--- src/rtl/iq_pair_sequencer.sv ---
// rtl/iq_pair_sequencer.sv - serialises a captured frame of I/Q pairs one pair per beat,
// in forward or reverse order, with a zero-bubble hand-off between back-to-back frames.
module iq_pair_sequencer #(
  parameter int W     = 5,
  parameter int NPAIR = 5
) (
  input  logic                   clk,
  input  logic                   rst,
  input  logic [2*W*NPAIR-1:0]   in_data,
  input  logic                   in_rev,
  input  logic                   in_valid,
  output logic                   in_ready,
  output logic [W-1:0]           out_i,
  output logic [W-1:0]           out_q,
  output logic [((NPAIR <= 2) ? 1 : $clog2(NPAIR))-1:0] out_idx,
  output logic                   out_last,
  output logic                   out_valid,
  input  logic                   out_ready
);

  localparam int IDXW = (NPAIR <= 2) ? 1 : $clog2(NPAIR);
  localparam logic [IDXW-1:0] LAST_POS = IDXW'(NPAIR - 1);

  typedef enum logic {IDLE = 1'b0, SEND = 1'b1} state_t;

  state_t                 state_q, state_d;
  logic [IDXW-1:0]        pos_q, pos_d;
  logic [2*W*NPAIR-1:0]   frame_q, frame_d;
  logic                   rev_q, rev_d;

  logic                   sending;
  logic                   at_last;
  logic                   in_hs;
  logic                   out_hs;
  logic [IDXW-1:0]        idx;
  logic [2*W-1:0]         pair;

  always_ff @(posedge clk or posedge rst) begin
    if (rst) begin
      state_q <= IDLE;
      pos_q   <= '0;
      frame_q <= '0;
      rev_q   <= 1'b0;
    end else begin
      state_q <= state_d;
      pos_q   <= pos_d;
      frame_q <= frame_d;
      rev_q   <= rev_d;
    end
  end

  always_comb begin
    sending  = (state_q == SEND);
    at_last  = (pos_q == LAST_POS);
    idx      = rev_q ? (LAST_POS - pos_q) : pos_q;
    in_ready = !sending || (at_last && out_ready);
    in_hs    = in_valid && in_ready;
    out_hs   = sending && out_ready;

    // Mux out the selected pair without a variable part-select on a computed offset.
    pair = '0;
    for (int k = 0; k < NPAIR; k++) begin
      if (idx == IDXW'(k)) pair = frame_q[2*W*k +: 2*W];
    end
  end

  always_comb begin
    state_d = state_q;
    pos_d   = pos_q;
    frame_d = frame_q;
    rev_d   = rev_q;
    if (in_hs) begin
      // Covers both the idle start and the last-beat overlap with a new frame.
      state_d = SEND;
      pos_d   = '0;
      frame_d = in_data;
      rev_d   = in_rev;
    end else if (out_hs && at_last) begin
      state_d = IDLE;
      pos_d   = '0;
    end else if (out_hs) begin
      pos_d = pos_q + 1'b1;
    end
  end

  always_comb begin
    out_valid = sending;
    out_i     = '0;
    out_q     = '0;
    out_idx   = '0;
    out_last  = 1'b0;
    if (sending) begin
      out_i    = pair[W-1:0];
      out_q    = pair[2*W-1:W];
      out_idx  = idx;
      out_last = at_last;
    end
  end

endmodule

--- config.mk ---
export PLATFORM = ihp-sg13g2
export DESIGN_NAME = iq_pair_sequencer
export DESIGN_NICKNAME = d
export VERILOG_FILES = /design/src/rtl/iq_pair_sequencer.sv
export SDC_FILE = /design/constraint.sdc
export NUM_CORES = 1
export LEC_CHECK = 0
export ABC_CLOCK_PERIOD_IN_PS = 1700
export BUFFER_PORTS_ARGS = -buffer_cell sg13g2_buf_2
export CORE_ASPECT_RATIO = 0.75
export CORE_MARGIN = 20
export CORE_UTILIZATION = 32
export DETAILED_ROUTE_END_ITERATION = 10
export GPL_TIMING_DRIVEN = 0
export PLACE_DENSITY = 0.63
export SETUP_SLACK_MARGIN = 0.4
export SYNTH_ARGS = -nofsm -noshare
export SYNTH_HDL_FRONTEND = slang
export SYNTH_SLANG_ARGS = --single-unit
--- constraint.sdc ---
create_clock -name clk -period 1.7 [get_ports clk]
set_input_delay 0.34 -clock clk [delete_from_list [all_inputs] [get_ports clk]]
set_output_delay 0.34 -clock clk [all_outputs]
set_load 0.05 [all_outputs]
==> flow_metrics.py, run 1 <==
metrics = {
    "power_and_ir_drop": {
        "pwr-share-clk_pct": 10.3,
        "power_density_nw_per_um2": 1050,
        "pwr-share-comb_pct": 48.4,
        "seqPwrFrac_pct": 41.4,
        "leakage_nw": 601,
        "p_int_w": 0.00477,
        "peakVddDrop_mv": 6.61,
        "p_sw_share_pct": 30.4,
        "power_switching_w": 0.00209,
    },
    "grt": {
        "antenna_found_initial": 0,
        "grt_pass1_wl_um": 17000,
        "grt_pass1_vias": 2325,
        "track_usage_pct": 5.85,
        "grt-ovfl-total": 0,
        "grt_max_degree": 9,
    },
    "clock_network": {
        "cts_tree": "built",
        "clk_path_buf_depth": 2,
        "clkTransAtPathRegs_ns": 0.03,
        "clock-sinks": 55,
        "numCtsBuffers": 9,
        "root_buffer": "buf_8",
        "htree_levels": 3,
        "insertion_delay_ns": 0.18,
    },
    "die": {
        "pin_count": 71,
        "die_w_um": 185,
        "n_tap_cell": 0,
        "core-area_um2": 15300,
        "die_height_um": 149,
        "num_rows": 28,
        "start_util_pct": 32.9,
        "dieArea_um2": 27400,
    },
    "finish": {
        "layout_commonest_cell": "buf_2",
        "antenna-diode-count": 0,
        "final_cell_mix": "67 x buf_2, 61 x mux2_1, 51 x dfrbpq_1",
        "num-nets-final": 400,
        "utilization_pct": 42.8,
        "syn2layout_area_growth_pct": 30.3,
        "post_route_cells_drive_above_1_share_pct": 38.1,
    },
    "worst_setup_path": {
        "cp-end-kind": "output port",
        "r2r_cells": 7,
        "path_max_fanout": 8,
        "reg2reg_from": "pos_q[1]$_DFFE_PP0P_",
        "path_buf_inv": 4,
        "cp.arrival_ns": 1.24,
        "cp_cell_sequence": "buf_8 > xnor2_1 > buf_2 > buf_8 > mux2_1 > a22oi_1 > a21oi_2 > buf_8",
        "slowest_delay_ns": 0.19,
        "cpMostUsedCell": "buf_8",
        "cp.required_ns": 1.36,
        "cp_slowest_cell": "dfrbpq_2",
        "r2r_slack_ns": 0.48,
        "worstSetupPathType": "reg -> out",
        "critPathLaunchType": "flop",
        "crit_family": "buffers and inverters",
        "r2r_end": "frame_q[16]$_DFFE_PP0P_",
    },
    "synthesis": {
        "yosysWarnings": 1,
        "yosysTopAreaCell": "dfrbpq_1",
        "syn_area_per_cell_um2": 21.6,
        "synth_seq_cells": 55,
        "synth_cell_types": 23,
        "syn_area_um2": 5030,
        "synth_area_leaders": "dfrbpq_1 54%, mux2_1 22%, a22oi_1 4.3%",
        "netlist_instances": 233,
        "synth_top_flop_cell": "dfrbpq_1",
        "synth.top_cell.area_share_pct": 53.6,
        "syn_nets": 288,
        "yosysSeqAreaShare_pct": 53.6,
    },
    "sta": {
        "fmax_mhz": 634,
        "fin_crit_sh_pct": 92.8,
        "rsz0062_at_grt": "true",
        "fin_ws_ns": 0.123,
        "drv_fanout": 0,
        "final-hold-violation-count": 0,
        "fin_crit_ns": 1.58,
        "setup_viol": 0,
        "worstMarginPinSlew_ns": 0.256,
        "skew_ns": 0.00250,
        "hold_ws_ns": 0.315,
        "max-slew-margin-rel_pct": 89.8,
        "slew_viol_final": 0,
    },
    "drt": {
        "drcViolationCount": 0,
        "route.detailed.wl_per_inst_um": 34.0,
        "wl_um": 11700,
        "drtPass1Iterations": 4,
        "via_count": 2065,
        "avgViaCountPerCell": 6.00,
        "drt-initial-drc-count": 71,
        "ant_nets": 0,
    },
    "min_path": {
        "hold_end": "frame_q[1]$_DFFE_PP0P_",
        "holdCritStartpoint": "frame_q[1]$_DFFE_PP0P_",
        "worstHoldPathCells": 1,
        "hp-class": "reg -> reg",
    },
    "place": {
        "place_ws_ns": -0.0337,
        "place.gp.congestion": 0.516,
        "hpwl_um": 9460,
        "io_buffers": 70,
    },
    "status": {
        "status": "complete, no violations",
    },
    "run": {
        "maxCapViolCount": 0,
    },
}
[cell families after synthesis]
group	count (synthesis)	synth area share (%)
multiplexers	61	22.0
flip-flops	55	53.6
AND/OR/NAND/NOR	48	8.37
AO/OA/AOI/OAI	45	9.44
buffers and inverters	20	5.41
XOR/XNOR	4	1.15
[Yosys cell counts, types with 2 or more instances]
cell,count
a21o_1,7
inv_1,4
buf_1,6
buf_2,2
a22oi_1,20
o21ai_1,6
nand3_1,3
xnor2_1,2
nor2_1,6
or2_1,3
nand2_1,7
nand2b_1,4
a21oi_1,11
dfrbpq_1,55
xor2_1,2
buf_8,8
mux2_1,61
nor2b_1,16
and2_1,6
[worst max path at each step]
| stage | startpoint | to | slack (ns) | cells after the start |
|---|---|---|---|---|
| after floorplan | pos_q[1]$_DFFE_PP0P_ | out_i[4] | 0.29 | 5 |
| after global routing | rev_q$_DFFE_PP0P_ | out_i[2] | 0.04 | 8 |
| after CTS | rev_q$_DFFE_PP0P_ | out_i[1] | 0.09 | 8 |
| after global placement | pos_q[1]$_DFFE_PP0P_ | out_i[2] | 0.16 | 6 |
| final | rev_q$_DFFE_PP0P_ | out_i[2] | 0.12 | 8 |
| after detailed placement | pos_q[1]$_DFFE_PP0P_ | out_q[3] | -0.03 | 7 |
[area by class of cell]
type / instances / area [µm²]
inverter: 4 / 25.4
timing repair buffer: 101 / 1210
sequential: 55 / 2700
clock inverter: 1 / 5.44
fill: 901 / 8740
buffer: 16 / 278
multi-input combinational: 158 / 2120
clock buffer: 9 / 212
[stage by stage]
stage,area [µm²],total power (W),cells,setup TNS (ns)
2_1_floorplan,5060,0.00467,233,0
3_3_place_gp,5690,0.00534,303,0
3_5_place_dp,5870,0.00544,327,-0.140
4_1_cts,6460,0.00675,343,0
5_1_grt,6550,0.00714,344,0
6_report,6550,0.00686,344,0
[power by group through the flow]
stage	Clock [W]	Combinational (W)	Sequential, W
final	0.000705	0.00332	0.00284
after global routing	0.000752	0.00350	0.00288
after CTS	0.000716	0.00320	0.00283
after detailed placement	0	0.00259	0.00284
after global placement	0	0.00251	0.00283
after floorplan	0	0.00191	0.00276
[registers in the layout, summed over array words and instances, names as in the netlist]
| register | count |
|---|---|
| out_valid | 1 |
| frame_q | 50 |
| rev_q | 1 |
| pos_q | 3 |
[what timing repair did]
action | 4_1_cts | 5_1_grt
setup buffers | 6 | 1
endpoints found under the hold margin | 0 | 0
resized for setup | 62 | 14
pin swaps | 13 | 8
hold buffers | 0 | 0
endpoints found under the setup margin | 54 | 17
[routing by layer]
metal   share of wire, %  GRT usage [%]  vias up  wire [µm]
Metal1                 -              -     1094          -
Metal2                49           13.0      942       5690
Metal3                50           10.5       29       5820
Metal4               1.6          0.184        0        189
Metal5                 0              0        -          0
Power figures use the tool's default switching activity.
==> inputs of run 2 (changes only) <==
Settings changed: CAP_MARGIN set to 20, CORE_ASPECT_RATIO 0.75 to unset, SETUP_SLACK_MARGIN 0.4 to 0.3.
==> flow_metrics.py, run 2 (synthesis gave the netlist of run 1 again) <==
metrics = {
    "status": {
        "status": "finished with violations",
        "violations": "negative setup slack",
    },
    "drt": {
        "route.detailed.wl_per_inst_um": 34.0,
        "drtPass1Iterations": 4,
        "drt-initial-drc-count": 91,
        "via_count": 2199,
        "drcViolationCount": 0,
        "wl_um": 12200,
        "ant_nets": 0,
        "avgViaCountPerCell": 6.14,
    },
    "sta": {
        "setup_viol": 1,
        "fin_ws_ns": -0.0313,
        "worstMarginPinSlew_ns": 0.245,
        "final-hold-violation-count": 0,
        "drv_fanout": 0,
        "slew_viol_final": 0,
        "rsz0062_at_grt": "true",
        "fmax_mhz": 578,
        "fin_crit_ns": 1.73,
        "skew_ns": 0.00723,
        "max-slew-margin-rel_pct": 90.2,
        "fin_crit_sh_pct": 102,
    },
    "die": {
        "pin_count": 71,
        "num_rows": 32,
        "n_tap_cell": 0,
        "start_util_pct": 33.3,
        "dieArea_um2": 27300,
        "core-area_um2": 15100,
        "die_w_um": 165,
        "die_height_um": 165,
    },
    "grt": {
        "grt_pass1_wl_um": 17300,
        "grt_max_degree": 9,
        "track_usage_pct": 6.00,
        "antenna_found_initial": 0,
        "grt-ovfl-total": 0,
        "grt_pass1_vias": 2345,
    },
    "finish": {
        "largest_register_ffs": 50,
        "layout_commonest_cell": "buf_2",
        "post_route_cells_drive_above_1_share_pct": 39.4,
        "final_cell_mix": "64 x buf_2, 61 x mux2_1, 52 x dfrbpq_1",
        "syn2layout_area_growth_pct": 38.6,
        "num-nets-final": 414,
        "regMostFlops": "frame_q",
        "antenna-diode-count": 0,
        "utilization_pct": 46.2,
        "reg.largest.list": "frame_q x50, pos_q x3",
        "fin_cells": 358,
    },
    "clock_network": {
        "clkTransAtPathRegs_ns": 0.05,
        "htree_levels": 3,
        "clk_path_buf_depth": 2,
        "root_buffer": "buf_4",
        "cts_tree": "built",
        "clock-sinks": 55,
        "insertion_delay_ns": 0.24,
        "numCtsBuffers": 9,
    },
    "worst_setup_path": {
        "reg2reg_from": "pos_q[1]$_DFFE_PP0P_",
        "r2r_slack_ns": 0.32,
        "r2r_cells": 11,
        "cp.arrival_ns": 1.39,
        "cp.required_ns": 1.36,
        "critPathLaunchType": "flop",
        "path_max_fanout": 6,
        "r2r_end": "frame_q[19]$_DFFE_PP0P_",
        "cp-end-kind": "output port",
        "cp-startpoint": "pos_q[1]$_DFFE_PP0P_",
        "worstSetupPathType": "reg -> out",
        "crit_end": "out_i[1]",
    },
    "run": {
        "maxCapViolCount": 0,
    },
    "place": {
        "place_ws_ns": -0.0226,
        "io_buffers": 70,
        "placedCellCount": 325,
        "place.gp.congestion": 0.542,
        "hpwl_um": 9290,
    },
    "power_and_ir_drop": {
        "peakVddDrop_mv": 8.91,
        "power_density_nw_per_um2": 999,
        "leakage_nw": 574,
    },
    "min_path": {
        "hp-class": "in -> reg",
    },
}
-- run 2: through the flow --
step	cell area [µm²]	TNS [ns]	total power [W]	hold WS [ns]
final	6970	-0.0313	0.00696	0.283
after global routing	6970	-0.627	0.00724	0.258
after CTS	6510	-0.00718	0.00670	0.273
after detailed placement	5850	-0.0407	0.00542	0.309
after global placement	5690	0	0.00532	0.309
after floorplan	5060	0	0.00467	0.297
-- run 2: how the worst min path moves through the flow --
| stage | start | endpoint | depth (start not counted) | slack, ns |
|---|---|---|---|---|
| floorplan | frame_q[21]$_DFFE_PP0P_ | frame_q[21]$_DFFE_PP0P_ | 1 | 0.30 |
| global placement | frame_q[40]$_DFFE_PP0P_ | frame_q[40]$_DFFE_PP0P_ | 1 | 0.31 |
| detailed placement | frame_q[27]$_DFFE_PP0P_ | frame_q[27]$_DFFE_PP0P_ | 1 | 0.31 |
| CTS | in_data[20] | frame_q[20]$_DFFE_PP0P_ | 2 | 0.27 |
| global route | in_data[20] | frame_q[20]$_DFFE_PP0P_ | 2 | 0.26 |
| finish | in_valid | out_valid$_DFFE_PP0P_ | 3 | 0.28 |
-- run 2: repair_timing --
item                                   4_1_cts  5_1_grt
setup endpoints to repair                   14       39
setup buffers                               12       11
pin swaps                                   21       16
gates resized for setup                     78       36
endpoints found under the hold margin        0        0
hold buffers                                 0        0
-- run 2: power breakdown --
group          switching [W]  internal [W]
Combinational        0.00165       0.00203
Sequential          0.000223       0.00260
Clock               0.000272      0.000197
Total                0.00214       0.00482
-- run 2: worst max-delay path: stages (launching register included) --
cell      delay, ns
dfrbpq_2       0.20
buf_8          0.08
buf_16         0.06
xor2_1         0.15
nor2b_2        0.23
a22oi_1        0.18
a21oi_2        0.13
buf_8          0.11
-- run 2: layer usage --
metal   routed length (µm)  vias to the layer above  track usage (%)
Metal4                 236                        3                0
Metal3                5300                       46             9.73
Metal1                   -                     1120                -
Metal2                6600                     1030             14.8
Metal5                  26                        -                0
-- run 2: final cells by class --
cell class | count | area, µm²
repair buffers | 115 | 1550
flip-flops and latches | 55 | 2700
clock inverters | 1 | 5.44
plain buffers | 16 | 412
fillers | 871 | 8130
clock buffers | 9 | 131
inverters | 4 | 25.4
multi-input cells | 158 | 2140
==> inputs of run 3 (changes only) <==
Settings changed: CORE_UTILIZATION 32 to 54, PLACE_DENSITY 0.63 to 0.92.
==> flow_metrics.py, run 3 (synthesis gave the netlist of run 1 again) <==
metrics = {
    "worst_setup_path": {
        "cp.arrival_ns": 1.38,
        "cp.required_ns": 1.36,
        "cp-end-kind": "output port",
        "path_max_fanout": 6,
        "critPathLaunchType": "flop",
        "worstSetupPathType": "reg -> out",
    },
    "clock_network": {
        "clk_path_buf_depth": 2,
        "cts_tree": "built",
        "insertion_delay_ns": 0.25,
        "htree_levels": 3,
        "cts.hold.buffers_added": 0,
        "clkTransAtPathRegs_ns": 0.06,
        "clock-sinks": 55,
        "root_buffer": "buf_4",
        "numCtsBuffers": 9,
    },
    "finish": {
        "regMostFlops": "frame_q",
        "num-nets-final": 411,
        "utilization_pct": 76.9,
        "post_route_cells_drive_above_1_share_pct": 37.7,
        "fin_cells": 355,
        "reg.largest.list": "frame_q x50, pos_q x3",
        "syn2layout_area_growth_pct": 33.2,
        "final_cell_mix": "62 x buf_2, 61 x mux2_1, 52 x dfrbpq_1",
        "fillCellCount": 325,
        "largest_register_ffs": 50,
        "layout_commonest_cell": "buf_2",
        "antenna-diode-count": 0,
    },
    "sta": {
        "fin_crit_ns": 1.72,
        "final-hold-violation-count": 0,
        "rsz0062_at_grt": "true",
        "fin_ws_ns": -0.0160,
        "fmax_mhz": 583,
        "fin_crit_sh_pct": 101,
        "max-slew-margin-rel_pct": 89.9,
        "tns_ns": -0.0293,
        "hold_ws_ns": 0.284,
        "worstMarginPinSlew_ns": 0.253,
        "drv_fanout": 0,
        "skew_ns": 0.0116,
        "setup_viol": 3,
        "slew_viol_final": 0,
    },
    "status": {
        "violations": "negative setup slack",
        "status": "finished with violations",
    },
    "die": {
        "n_tap_cell": 0,
        "die_w_um": 136,
        "start_util_pct": 57.7,
        "pin_count": 71,
        "core-area_um2": 8710,
        "die_height_um": 136,
        "num_rows": 24,
        "dieArea_um2": 18600,
    },
    "place": {
        "hpwl_um": 8770,
        "io_buffers": 70,
        "place.gp.congestion": 0.528,
        "placedCellCount": 327,
    },
    "drt": {
        "wl_um": 12300,
        "ant_nets": 0,
        "route.metal4.wl_um": 714,
        "avgViaCountPerCell": 6.41,
        "dr_wl_metal3_um": 5120,
        "via_count": 2277,
        "drtPass1Iterations": 5,
        "drt-initial-drc-count": 170,
        "wl_metal2_um": 6440,
        "route.detailed.wl_per_inst_um": 34.6,
        "top_layer_used": "Metal4",
        "drcViolationCount": 0,
    },
    "grt": {
        "grt-ovfl-total": 0,
        "grt_pass1_wl_um": 16900,
        "antenna_found_initial": 0,
        "track_usage_pct": 8.70,
        "grt_pass1_vias": 2304,
        "grt_max_degree": 9,
    },
    "power_and_ir_drop": {
        "power_density_nw_per_um2": 1020,
        "finalPower_w": 0.00683,
        "peakVddDrop_mv": 9.03,
        "leakage_nw": 196,
    },
    "min_path": {
        "hp-class": "in -> reg",
    },
    "run": {
        "maxCapViolCount": 0,
    },
}
## run 3: cell types whose count changed in the layout (fill, tap and decap cells not counted), sizes merged
cell / previous run / this run
buf: 140 / 137
## run 3: where the power goes
group / internal, W / switching (W) / total (W)
Clock: 0.000197 / 0.000280 / 0.000477
Combinational: 0.00190 / 0.00162 / 0.00352
Sequential: 0.00260 / 0.000239 / 0.00284
## run 3: worst max-delay path, cell delays in order (launching register included)
cell and delay (ns):
dfrbpq_2 0.21, buf_8 0.08, buf_16 0.07, xor2_1 0.15, nor2b_2 0.24, a22oi_1 0.18
a21oi_2 0.10, buf_8 0.10
## run 3: final cells by class
| type | count | area (µm²) | area share (%) |
|---|---|---|---|
| buffer | 16 | 341 | 5.09 |
| sequential | 55 | 2700 | 40.3 |
| multi-input combinational | 158 | 2130 | 31.8 |
| clock inverter | 1 | 5.44 | 0.0813 |
| timing repair buffer | 112 | 1370 | 20.4 |
| clock buffer | 9 | 131 | 1.95 |
| inverter | 4 | 25.4 | 0.379 |
## run 3: layer usage
metal | GRT usage [%] | vias to the layer above
Metal5 | 0 | -
Metal4 | 0 | 0
Metal3 | 13.1 | 109
Metal2 | 22.8 | 1049
Metal1 | - | 1119
## run 3: path summary, 6_finish.rpt
path,slack [ns],depth (start not counted),endpoint,start
worst max register to register,0.29,9,frame_q[22]$_DFFE_PP0P_,pos_q[1]$_DFFE_PP0P_
max in group asynchronous,0.71,5,frame_q[18]$_DFFE_PP0P_,rst
min in group asynchronous,0.63,4,frame_q[49]$_DFFE_PP0P_,rst
worst min-delay path,0.28,2,frame_q[16]$_DFFE_PP0P_,in_data[16]
worst min register to register,0.32,1,frame_q[42]$_DFFE_PP0P_,frame_q[42]$_DFFE_PP0P_
worst max-delay path,-0.02,7,out_i[2],pos_q[1]$_DFFE_PP0P_
## run 3: per-stage QoR
stage                     worst slack [ns]  area [µm²]
after floorplan                      0.288        5060
after detailed placement            0.0153        5870
after global routing               -0.0978        6700
after CTS                           0.0152        6370
after global placement               0.216        5690
final                              -0.0160        6700
## run 3: timing repair
action	4_1_cts	5_1_grt
pin swaps	10	11
setup endpoints to repair	40	55
cloned	0	0
gates resized for setup	57	36
setup buffers	11	7
hold endpoints to repair	0	0
